[src/rtl/dsp_mac_sequencer.sv]
// Sequencer that feeds a DSP slice configured as a multiply-accumulator.
// It streams operand pairs into the slice and returns the final P as one dot-product result.
module dsp_mac_sequencer #(
  parameter int A_WIDTH   = 30,
  parameter int B_WIDTH   = 18,
  parameter int LEN_WIDTH = 16,
  parameter int LAT       = 3,
  parameter int CTRL_LAT  = 2
) (
  input  logic                 clk,
  input  logic                 rst,
  input  logic                 start,
  input  logic [LEN_WIDTH-1:0] len,
  input  logic                 s_valid,
  output logic                 s_ready,
  input  logic [A_WIDTH-1:0]   s_a,
  input  logic [B_WIDTH-1:0]   s_b,
  output logic [A_WIDTH-1:0]   dsp_a,
  output logic [B_WIDTH-1:0]   dsp_b,
  output logic                 dsp_cea2,
  output logic                 dsp_ceb2,
  output logic                 dsp_cem,
  output logic                 dsp_cep,
  output logic [6:0]           dsp_opmode,
  output logic [3:0]           dsp_alumode,
  output logic [4:0]           dsp_inmode,
  output logic [2:0]           dsp_carryinsel,
  input  logic [47:0]          dsp_p,
  output logic                 m_valid,
  input  logic                 m_ready,
  output logic [47:0]          m_data,
  output logic                 busy
);

  localparam int         DW       = (LAT > 1) ? $clog2(LAT) : 1;
  localparam logic [6:0] OP_FIRST = 7'h05;
  localparam logic [6:0] OP_ACC   = 7'h25;
  localparam logic [6:0] OP_NONE  = 7'h00;

  typedef enum logic [1:0] {S_IDLE, S_FEED, S_DRAIN, S_DONE} state_t;

  state_t               r_state;
  state_t               w_next;
  logic [LEN_WIDTH-1:0] r_len;
  logic [LEN_WIDTH-1:0] r_cnt;
  logic [DW-1:0]        r_drain;
  logic [CTRL_LAT-1:0]  r_vtag;
  logic [CTRL_LAT-1:0]  r_ftag;
  logic [47:0]          r_m_data;
  logic                 w_fire;
  logic                 w_last;
  logic                 w_drain_done;

  assign w_fire       = (r_state == S_FEED) && s_valid;
  assign w_last       = w_fire && (r_cnt == r_len - LEN_WIDTH'(1));
  assign w_drain_done = (r_state == S_DRAIN) && (r_drain == DW'(LAT - 1));

  // NOTE: state and datapath registers use non-blocking assignments only.
  always_ff @(posedge clk) begin
    if (rst) r_state <= S_IDLE;
    else     r_state <= w_next;
  end

  // NOTE: every combinational output gets a default first so no latch is inferred.
  always_comb begin
    w_next = r_state;
    unique case (r_state)
      S_IDLE:  if (start) w_next = (len == '0) ? S_DONE : S_FEED;
      S_FEED:  if (w_last) w_next = S_DRAIN;
      S_DRAIN: if (w_drain_done) w_next = S_DONE;
      S_DONE:  if (m_ready) w_next = S_IDLE;
      default: w_next = S_IDLE;
    endcase
  end

  always_comb begin
    s_ready = 1'b0;
    m_valid = 1'b0;
    busy    = 1'b1;
    unique case (r_state)
      S_IDLE:  busy    = 1'b0;
      S_FEED:  s_ready = 1'b1;
      S_DRAIN: ;
      S_DONE:  m_valid = 1'b1;
      default: busy    = 1'b0;
    endcase
  end

  // Tag pipelines: one slot per cycle, so stalls become bubbles that hold P.
  always_ff @(posedge clk) begin
    if (rst) begin
      r_len    <= '0;
      r_cnt    <= '0;
      r_drain  <= '0;
      r_vtag   <= '0;
      r_ftag   <= '0;
      r_m_data <= '0;
    end else begin
      r_vtag <= (r_vtag << 1) | CTRL_LAT'(w_fire);
      r_ftag <= (r_ftag << 1) | CTRL_LAT'(w_fire && (r_cnt == '0));
      unique case (r_state)
        S_IDLE: begin
          if (start) begin
            r_len   <= len;
            r_cnt   <= '0;
            r_drain <= '0;
            if (len == '0) r_m_data <= '0;
          end
        end
        S_FEED:  if (w_fire) r_cnt <= r_cnt + LEN_WIDTH'(1);
        S_DRAIN: begin
          if (w_drain_done) r_m_data <= dsp_p;
          else              r_drain  <= r_drain + DW'(1);
        end
        default: ;
      endcase
    end
  end

  // Operands pass straight through in the handshake cycle; zero otherwise.
  assign dsp_a          = w_fire ? s_a : '0;
  assign dsp_b          = w_fire ? s_b : '0;
  assign dsp_cea2       = w_fire;
  assign dsp_ceb2       = w_fire;
  assign dsp_cem        = r_vtag[0];
  assign dsp_cep        = r_vtag[CTRL_LAT-1];
  assign dsp_opmode     = !r_vtag[CTRL_LAT-1] ? OP_NONE :
                          (r_ftag[CTRL_LAT-1] ? OP_FIRST : OP_ACC);
  assign dsp_alumode    = 4'b0000;
  assign dsp_inmode     = 5'b00000;
  assign dsp_carryinsel = 3'b000;
  assign m_data         = r_m_data;

endmodule

[config.mk]
export PLATFORM = asap7
export DESIGN_NAME = dsp_mac_sequencer
export DESIGN_NICKNAME = d
export VERILOG_FILES = /design/src/rtl/dsp_mac_sequencer.sv
export SDC_FILE = /design/constraint.sdc
export NUM_CORES = 1
export LEC_CHECK = 0
export CAP_MARGIN = 15
export CORE_AREA = 1 1 13.1 13.3
export CORNER = TC
export DETAILED_ROUTE_END_ITERATION = 12
export DIE_AREA = 0 0 14.1 14.3
export DONT_BUFFER_PORTS = 1
export HOLD_SLACK_MARGIN = 10.0
export PLACE_DENSITY_LB_ADDON = 0.12
export SYNTH_ARGS = -nofsm -noshare
export SYNTH_HDL_FRONTEND = slang
export SYNTH_SLANG_ARGS = --single-unit
[constraint.sdc]
# times in ps, capacitances in fF
create_clock -name clk -period 363 [get_ports clk]
set_input_delay 108.9 -clock clk [delete_from_list [all_inputs] [get_ports clk]]
set_output_delay 108.9 -clock clk [all_outputs]
set_load 2 [all_outputs]
# Word-level counts from Yosys, hierarchy flattened
# Index checks and enable logic that the tools add are counted.
# totals
ff_bits,88
latch_bits,0
mem_bits_rw,0
mem_bits_ro,0
inputBits,117
output_inout_bits,122
wordCells,61
n_memories,0
# classes
add_sub_neg,3
mul,0
div_mod_pow,0
magnitude_cmp,0
n_eq_ne,12
shifts,0
n_mux,23
bitwise,2
reduce_logical,14
# op_table
cell,count
2-to-1 mux 48 bit,3
one-hot mux 48 bit (2 select lines),1
logical NOT 16 bit,2
2-to-1 mux 16 bit,2
one-hot mux 16 bit (2 select lines),1
2-to-1 mux 30 bit,1
2-to-1 mux 18 bit,1
"adder 16 x 1 -> 16 bit, second input constant",1
equality test 16 bit,1
"subtractor 16 x 1 -> 16 bit, second input constant",1
2-to-1 mux 2 bit,7
"!= test 2 bit, second input constant",7
2-to-1 mux 6 bit,2
one-hot mux 2 bit (4 select lines),1
AND reduction 4 bit,2
"equality test 2 bit, second input constant",3
AND reduction 3 bit,2
logical AND 1 bit,4
OR 2 x 1 -> 2 bit,2
one-hot mux 2 bit (2 select lines),1
nonzero test 2 bit,2
2-to-1 mux 1 bit,3
"adder 2 x 1 -> 2 bit, second input constant",1
"equality test 2 x 1 -> 1 bit, second input constant",1
2 further kinds,2

# Longest topological paths before layout
# Gate-level depths: netlist of the first run.
# logic_depth
word_depth,5
mapped_depth,8
ltp_nobuf,7

# Worst setup path after synthesis of the first run
# No wires, ideal clock.
# synth_timing
kind,input -> output
start,input s_valid
end,output dsp_a[27]
t_arrival_ps,272.4
setup_slack_ps,-18.3
cell_stages,6
n_path_buf,2
cell_sequence,INVx1 OR3x1 INVx1 BUFx2 BUFx2 AND2x2
# synth_between
elab_chain_cells,2
# synth_lines
element,line_no,source
from (decl),14,"input logic s_valid,"
logical AND 1 bit,54,assign w_fire = (r_state == S_FEED) && s_valid;
2-to-1 mux 30 bit,121,assign dsp_a = w_fire ? s_a : '0;
to (decl),18,"output logic [A_WIDTH-1:0] dsp_a,"
# No other way between the ends.

# Final worst setup path of the first run
# layout_timing
start,register r_state[1]
end,output dsp_b[6]
# layout_between
elab_chain_cells,3
# layout_lines
element,line_no,source
from (decl),42,state_t r_state;
from (signal assigned),61,else r_state <= w_next;
equality test 2 x 1 -> 1 bit,54,
logical AND 1 bit,54,
2-to-1 mux 18 bit,122,assign dsp_b = w_fire ? s_b : '0;
to (decl),19,"output logic [B_WIDTH-1:0] dsp_b,"
# No other way between the ends.

==> results of run 1 <==
[placed cells by master (no fill, tap or decap), types with 5 or more instances in the layout]
master	Yosys	routed
BUFx4	0	9
AND5x1	8	8
XNOR2x2	9	9
NOR2x1	57	57
OR4x1	14	14
DFFHQNx1	88	88
OR3x1	22	22
AND3x1	67	67
OA211x2	19	19
XOR2x2	15	15
AND2x2	61	54
AOI21x1	6	6
OAI21x1	5	5
AND4x1	8	8
OA21x2	56	56
NAND2x1	26	26
BUFx3	2	25
TIELOx1	1	16
AND2x4	0	7
OR2x2	6	6
BUFx6f	4	5
INVx1	69	66
AO21x1	6	6
[worst reg2reg max path, stage delays in order, from the launching register on]
cell      delay (ps)
DFFHQNx1          69
AND4x1            79
AND5x1            56
OR4x1             23
OA21x2            23
AND5x1            43
OA21x2            24
[routing by layer]
layer / vias to the layer above / GRT usage [%] / share of wire [%]
M3: 381 / 16.3 / 42
M4: 93 / 5.19 / 15
M1: 1959 / - / -
M6: 0 / 0 / 0
M5: 0 / 4.43 / 5.7
M2: 2570 / 19.5 / 37
M7: - / 0 / 0
[repair_timing]
action	CTS	global route
setup buffers	2	1
pin swaps	0	7
gates resized for setup	9	7
gates cloned	3	0
endpoints found under the setup margin	50	50
[stage by stage]
stage                     total power [uW]  setup slack [ps]  setup TNS (ps)  hold slack, ps  instances
after floorplan                        383             0.860               0            48.9        620
after global placement                 385             -14.7            -527            48.1        680
after CTS                              564             0.366               0            28.0        701
after global routing                   578             -10.2            -399            24.9        702
final                                  562              2.23               0            28.9        702
after detailed placement               386             -16.1            -586            48.7        680
[flip-flops by register name (all words and copies together) (netlist names)]
name,count
r_vtag,2
r_state,2
r_cnt,16
m_data,48
r_len,16
r_drain,2
r_ftag,2
[report_power, final]
part | internal [uW] | switching [uW]
combinational | 38.7 | 40.1
sequential | 291 | 6.10
clock | 69.1 | 117
[cell type report]
class                      count  area (um2)  share of cell area (%)
inverter                      69        3.08                    4.02
sequential                    88        25.7                    33.5
clock inverter                 6       0.933                    1.22
timing repair buffer          32        3.32                    4.35
tie                           16       0.700                   0.915
clock buffer                  10        1.12                    1.47
tap                           90        2.62                    3.43
multi-input combinational    391        39.0                    51.0
[worst max-delay path by stage]
stage | from | cells past startpoint | slack (ps) | endpoint
floorplan | len[14] | 7 | 0.9 | m_data[18]
global placement | len[14] | 8 | -15 | m_data[16]
detailed placement | len[14] | 8 | -16 | m_data[18]
CTS | r_state[1] | 5 | 0.4 | dsp_b[7]
global route | r_state[1] | 5 | -10 | dsp_b[6]
finish | r_state[1] | 5 | 2 | dsp_b[6]
[logic make-up (layout without fill, tap and decap cells)]
logic type	count (synthesis)	in the layout	synth area share, %
DFF	88	88	35.8
other	1	16	0.0610
buffers and inverters	125	117	10.3
AOI/OAI and AO/OA	95	95	14.3
and+or+nand+nor	272	272	34.2
xor gates and xnor gates	24	24	5.36
==> results.md, run 1 <==
- Status: finished clean
- Setup crit start kind: flop
- Mapped Avg Cell Area: 0.119 um2
- Critical path's top delay family: flip-flops
- Vias in the first global route: 4727
- Worst-path clk slew: 31 ps
- Most used DFF post-synth: DFFHQNx1
- Final WL: 1570 um
- RePlAce Congestion: 0.574
- Count leader, synth: DFFHQNx1
- Yosys Warn Count: 1
- Crit Path Max Fanout: 12
- Layout cell share with drive strength beyond 1: 35.5%
- First-pass GRT wire length: 2380 um
- Final setup fails: 0
- Synth area leader: DFFHQNx1
- Row cnt: 45
- # fillers: 800
- Hold wc startpoint: rst
- H-tree levels: 3
- Seq/Total Area, Yosys: 35.8%
- Data arrival, critical path: 252 ps
- Die area: 202 um2
- Core area: 146 um2
- Dpl cell area: 73.4 um2
- Seq cells post-synth: 88
- PwrDens: 7350 nW/um2
- Hold worst-path end: r_ftag[1]
- Hold Path Class: input pin to flop
- Iteration-0 DRC count of the detailed router: 106
- ANT cells: 0
- Clk buf depth: 2
- CTS Sinks: 88
- Worst skew pair latency: 66 ps
- Max_slew headroom: 42.7%
- Synth async-reset ratio: 0%
- DR WL/cell: 2.24 um
- CTS tree: done
- Tmin final: 361 ps
- WHS Path Cells: 1
- Max VDD drop: 1.96 mV
- Synth cell types: 25
- WL M3: 665 um
- Pin count of the biggest net entering global routing: 52
- PortBufs: 0
- Slowest-stage cell, CP: DFFHQNx1
- Synthesized area: 71.8 um2
- DP HPWL: 1230 um
- Mapped Cells: 605
- Critical path data required time: 254 ps
- Worst path cell trace: INVx2 > OR3x1 > INVx3 > BUFx6f > AND2x2
- RSZ-0062 raised after global routing: yes
- CTS buffer count: 9
- Max-cap violation count: 0
- Final period utilization: 99.4%
- Total gr overflow: 0
- Buffer and inverter count on the worst path: 3
- Reg2reg start: r_len[3]
- Antenna-violating nets left: 0
- First-pass iteration count of the detailed router: 4
- M2 Wirelength: 589 um
- Utilization after layout: 52.3%
- Yosys top cell area share: 35.8%
- Max Transition Viols Final: 0
- Commonest cells post-synth: DFFHQNx1 (88), INVx1 (69), AND3x1 (67), AND2x2 (61), NOR2x1 (57)
- Worst path max stage delay: 62 ps
- Hold Buf Count CTS: 0
- IO Count: 239
- Die width: 14.1 um
- Initial Util: 49.0%
- Leading post-synthesis cells by cell area: DFFHQNx1 (36%), AND3x1 (8.2%), OA21x2 (8.0%)
- Setup CP Type: flop to output port
- Drt drc: 0
- Routed vias: 5003
- Worst-Margin Slew: 183 ps
- WL M4: 228 um
- Routed vias/inst: 7.13
- Final hold viol count: 0
- Clock skew: 4.26 ps
- CTS root buf: BUFx4
- F_max: 2770 MHz
- Kind of end point of the critical path: output port
- R2R Setup Slk: 38 ps
- Leakage: 0.0745 uW
- Area delta synth->final: 6.58%
- Layout Nets: 724
- Design area: 76.5 um2
- GRT Util Overall: 9.17%
- FF-to-FF path depth: 6
- Die Ht: 14.3 um
- Reg-to-Reg End: r_state[1]
No activity file was read; power rests on OpenSTA's default activity.
==> run 2: changes to the inputs <==
CTS_BUF_LIST = BUFx16f_ASAP7_75t_R   (was default)
==> results.md, run 2 (same netlist as run 1, synthesis figures left out) <==
- Antenna-violating nets left: 0
- Post-CTS Setup Bufs: 0
- Buffer and inverter count on the worst path: 3
- Hold Path Class: flop to flop
- Initial Util: 49.0%
- R2R Setup Slk: 39 ps
- Die area: 202 um2
- FF-to-FF path depth: 6
- Max Transition Viols Final: 0
- Die width: 14.1 um
- Final period utilization: 96.9%
- Iteration-0 DRC count of the detailed router: 98
- Vias in the first global route: 4662
- Max reg flops: 48
- Commonest non-fill, non-tap cell in the layout: DFFHQNx1
- Setup crit start kind: flop
- Hold wc startpoint: r_ftag[0]
- Setup tns final: 0 ps
- PortBufs: 0
- Final hold viol count: 0
- Total gr overflow: 0
- Status: finished clean
- Tmin final: 352 ps
- Hold Buf Count CTS: 0
- IO Count: 239
- Final hold slack: 48.2 ps
- Clk buf depth: 2
- Clock skew: 5.17 ps
- GRT Util Overall: 9.10%
- Placed cells: 680
- Die Ht: 14.3 um
- Routed vias: 4939
- Post_cts resized: 0
- DP HPWL: 1230 um
- Layout cell share with drive strength beyond 1: 34.8%
- Utilization after layout: 52.8%
- Core area: 146 um2
- Layout Cells excl Fill: 696
- Layout Nets: 718
- CP most frequent cell: INVx2
- F_max: 2840 MHz
- First-pass GRT wire length: 2360 um
- Crit Path Max Fanout: 25
- Reg2reg start: r_len[3]
- Drt drc: 0
- ANT cells: 0
- Reg-to-Reg End: r_state[1]
- Slowest-stage cell, CP: DFFHQNx1
- RSZ-0062 raised after global routing: no
- Kind of end point of the critical path: output port
- First-pass iteration count of the detailed router: 3
- Routed vias/inst: 7.10
- WHS Path Cells: 1
- Most frequent cells in the layout: DFFHQNx1 (88), AND3x1 (67), INVx1 (66)
- Hold worst-path end: r_ftag[1]
- Worst path max stage delay: 57 ps
- Final WL: 1550 um
- RePlAce Congestion: 0.574
- Worst skew pair latency: 50 ps
- Setup CP Type: flop to output port
- CTS root buf: BUFx16f
- # fillers: 787
- Max VDD drop: 3.19 mV
- Critical path's top delay family: simple AND/OR/NAND/NOR gates
- Worst-path clk slew: 13 ps
- CTS buffer count: 9
- Max_slew headroom: 42.6%
- Leakage: 0.0757 uW
- Max-cap violation count: 0
- PwrDens: 9040 nW/um2
- Worst path cell trace: INVx2 > OR3x1 > INVx2 > BUFx6f > AND2x2
- CTS tree: done
- Pin count of the biggest net entering global routing: 52
- Data arrival, critical path: 243 ps
- Critical path data required time: 254 ps
- Final setup fails: 0
- CTS Sinks: 88
- H-tree levels: 3
- DR WL/cell: 2.23 um
- Area delta synth->final: 7.64%
- Worst-Margin Slew: 184 ps
- Row cnt: 45
[run 2: cell types whose count changed in the layout (fill, tap and decap cells not counted)]
cell	before	now
AND2x2	54	61
AND2x4	7	0
BUFx10	3	2
BUFx16f	0	9
BUFx3	25	21
BUFx4	9	0
BUFx6f	5	3
INVx2	2	4
INVx3	1	0
[run 2: area by class of cell]
type                    count  area (um2)  area share, %
multi-input cells         391        38.6           50.0
repair buffers             26        2.68           3.47
well taps                  90        2.62           3.40
flip-flops and latches     88        25.7           33.2
tie cells                  16       0.700          0.906
clock buffers               9        2.89           3.74
inverters                  69        3.06           3.96
clock inverters             7       0.991           1.28
[run 2: worst max-delay path by stage]
stage	endpoint	cells past startpoint	from	slack, ps
after floorplan	m_data[18]	7	len[14]	0.9
after global placement	m_data[16]	8	len[14]	-15
after detailed placement	m_data[18]	8	len[14]	-16
after CTS	dsp_a[17]	5	r_state[1]	2
after global routing	dsp_b[10]	5	r_state[1]	2
final	dsp_b[10]	5	r_state[1]	11
[run 2: routing by layer]
metal	track usage (%)	routed length [um]	vias up
M1	-	-	1947
M2	19.5	589	2540
M3	15.8	646	358
M4	5.27	223	94
M5	4.49	90	0
M6	0	0	0
M7	0	0	-
[run 2: stage by stage]
step           total power (uW)  instance area, um2  setup slack (ps)
5_1_grt                     715                77.2              2.19
3_3_place_gp                385                73.4             -14.7
6_report                    698                77.2              11.2
4_1_cts                     702                77.2              2.23
3_5_place_dp                386                73.4             -16.1
2_1_floorplan               383                72.5             0.860
[run 2: report_power, final]
part / total (uW) / internal, uW / leakage (uW) / switching [uW]
Combinational: 76.0 / 36.6 / 0.0507 / 39.3
Sequential: 302 / 296 / 0.0194 / 6.09
Clock: 320 / 184 / 0.00560 / 137
==> run 3: changes to the inputs <==
CELL_PAD_IN_SITES_DETAIL_PLACEMENT = 1   (was default)
CELL_PAD_IN_SITES_GLOBAL_PLACEMENT = 2   (was default)
CORE_AREA = 2.5 2.5 17.4 17.6   (was 1 1 13.1 13.3)
DIE_AREA = 0 0 19.9 20.1   (was 0 0 14.1 14.3)
==> results.md, run 3 (same netlist as run 1, synthesis figures left out) <==
- Layout Nets: 720
- Max-cap violation count: 0
- Max reg flops: 48
- Core area: 221 um2
- Max VDD drop: 2.96 mV
- GRT Util Overall: 6.26%
- DR WL/cell: 2.98 um
- Sequential share of power: 41.9%
- Setup CP Type: input pin to flop
- Proportion of power drawn by combinational gates: 10.8%
- Commonest non-fill, non-tap cell in the layout: DFFHQNx1
- Kind of end point of the critical path: flop
- IO Count: 239
- Final WL: 2140 um
- Clock skew: 4.24 ps
- Worst-path clk slew: 12 ps
- Max Transition Viols Final: 0
- Final hold slack: 48.2 ps
- Final period utilization: 96.7%
- H-tree levels: 3
- Routed vias: 4943
- Row cnt: 55
- Area delta synth->final: 9.18%
- CTS buffer count: 9
- CTS root buf: BUFx16f
- Die area: 400 um2
- Leakage: 0.0776 uW
- Critical path data required time: 404 ps
- Routed vias/inst: 6.88
- RSZ-0062 raised after global routing: no
- Design area: 78.4 um2
- Most frequent cells in the layout: DFFHQNx1 (88), AND3x1 (67), INVx1 (66)
- Status: finished clean
- RePlAce Congestion: 0.545
- Antenna-violating nets left: 0
- NetSw: 174 uW
- Worst-Margin Slew: 112 ps
- Final setup fails: 0
- PortBufs: 0
- Pwr Total: 720 uW
- First-pass GRT wire length: 3100 um
- Setup crit start kind: input pin
- Dpl cell area: 74.4 um2
- ANT cells: 0
- DP HPWL: 1770 um
- Clock power frac: 47.3%
- Crit Path Max Fanout: 45
- Worst skew pair latency: 49 ps
- Clk buf depth: 2
- Tmin final: 351 ps
- Data arrival, critical path: 392 ps
- Total gr overflow: 0
- Die width: 19.9 um
- F_max: 2850 MHz
- First-pass iteration count of the detailed router: 2
- Utilization after layout: 35.5%
- Die Ht: 20.1 um
- Internal: 546 uW
- Hold Path Class: flop to flop
- Drt drc: 0
- Setup tns final: 0 ps
- WL M3: 788 um
- Initial Util: 32.5%
- Max_slew headroom: 65.0%
- Final hold viol count: 0
- M2 Wirelength: 862 um
- WL M4: 369 um
- Layout cell share with drive strength beyond 1: 35.0%
- CTS tree: done
- Vias in the first global route: 4878
- Pin count of the biggest net entering global routing: 46
- PwrDens: 9190 nW/um2
- Sw Share: 24.2%
- Iteration-0 DRC count of the detailed router: 92
- CTS Sinks: 88
-- run 3: cell types whose count changed in the layout (fill, tap and decap cells not counted), sizes merged --
cell / delta
BUF: +4
CKINVDC: -1
INV: -1
-- run 3: timing repair --
item / CTS / global route
setup endpoints to repair: 0 / 50
hold buffers: 0 / 0
setup buffers: 0 / 0
resized for setup: 0 / 1
-- run 3: final timing paths --
kind                                start         end  slack (ps)  cells past startpoint
worst max-delay path              len[14]  m_data[21]          12                      8
worst min-delay path            r_ftag[0]   r_ftag[1]          48                      1
worst max register to register   r_len[0]  r_state[1]          34                      6
worst min register to register  r_ftag[0]   r_ftag[1]          48                      1
-- run 3: worst max-delay path, cell delays in order --
cell and delay [ps]:
OR4x1 37, OR5x1 49, OR4x1 43, AOI21x1 27
BUFx24 37, BUFx3 33, NOR2x1 11, OA21x2 25
-- run 3: per-stage QoR --
step,std cells,setup slack [ps]
6_report,718,12.1
5_1_grt,718,2.56
4_1_cts,718,1.28
3_5_place_dp,702,-21.1
3_3_place_gp,702,-18.7
2_1_floorplan,620,0.860
-- run 3: cell type report --
class	instances	area [um2]
Inverter	69	3.06
Sequential cell	88	25.7
Tap cell	110	3.21
Multi-Input combinational cell	391	38.6
Fill cell	1288	142
Timing Repair Buffer	28	3.15
Clock buffer	11	3.53
Tie cell	16	0.700
Clock inverter	5	0.408
-- run 3: power by group through the flow --
stage	clock network, uW	registers, uW	logic, uW
final	341	302	77.6
after global routing	355	302	82.6
after CTS	346	302	78.4
after detailed placement	0	310	78.2
after global placement	0	310	77.5
after floorplan	0	309	73.7
-- run 3: routing by layer --
metal	vias up	share of wire [%]	track usage, %
M1	1951	-	-
M2	2584	40	13.9
M3	334	37	9.87
M4	74	17	5.09
M5	0	5.6	2.47
M6	0	0	0
M7	-	0	0
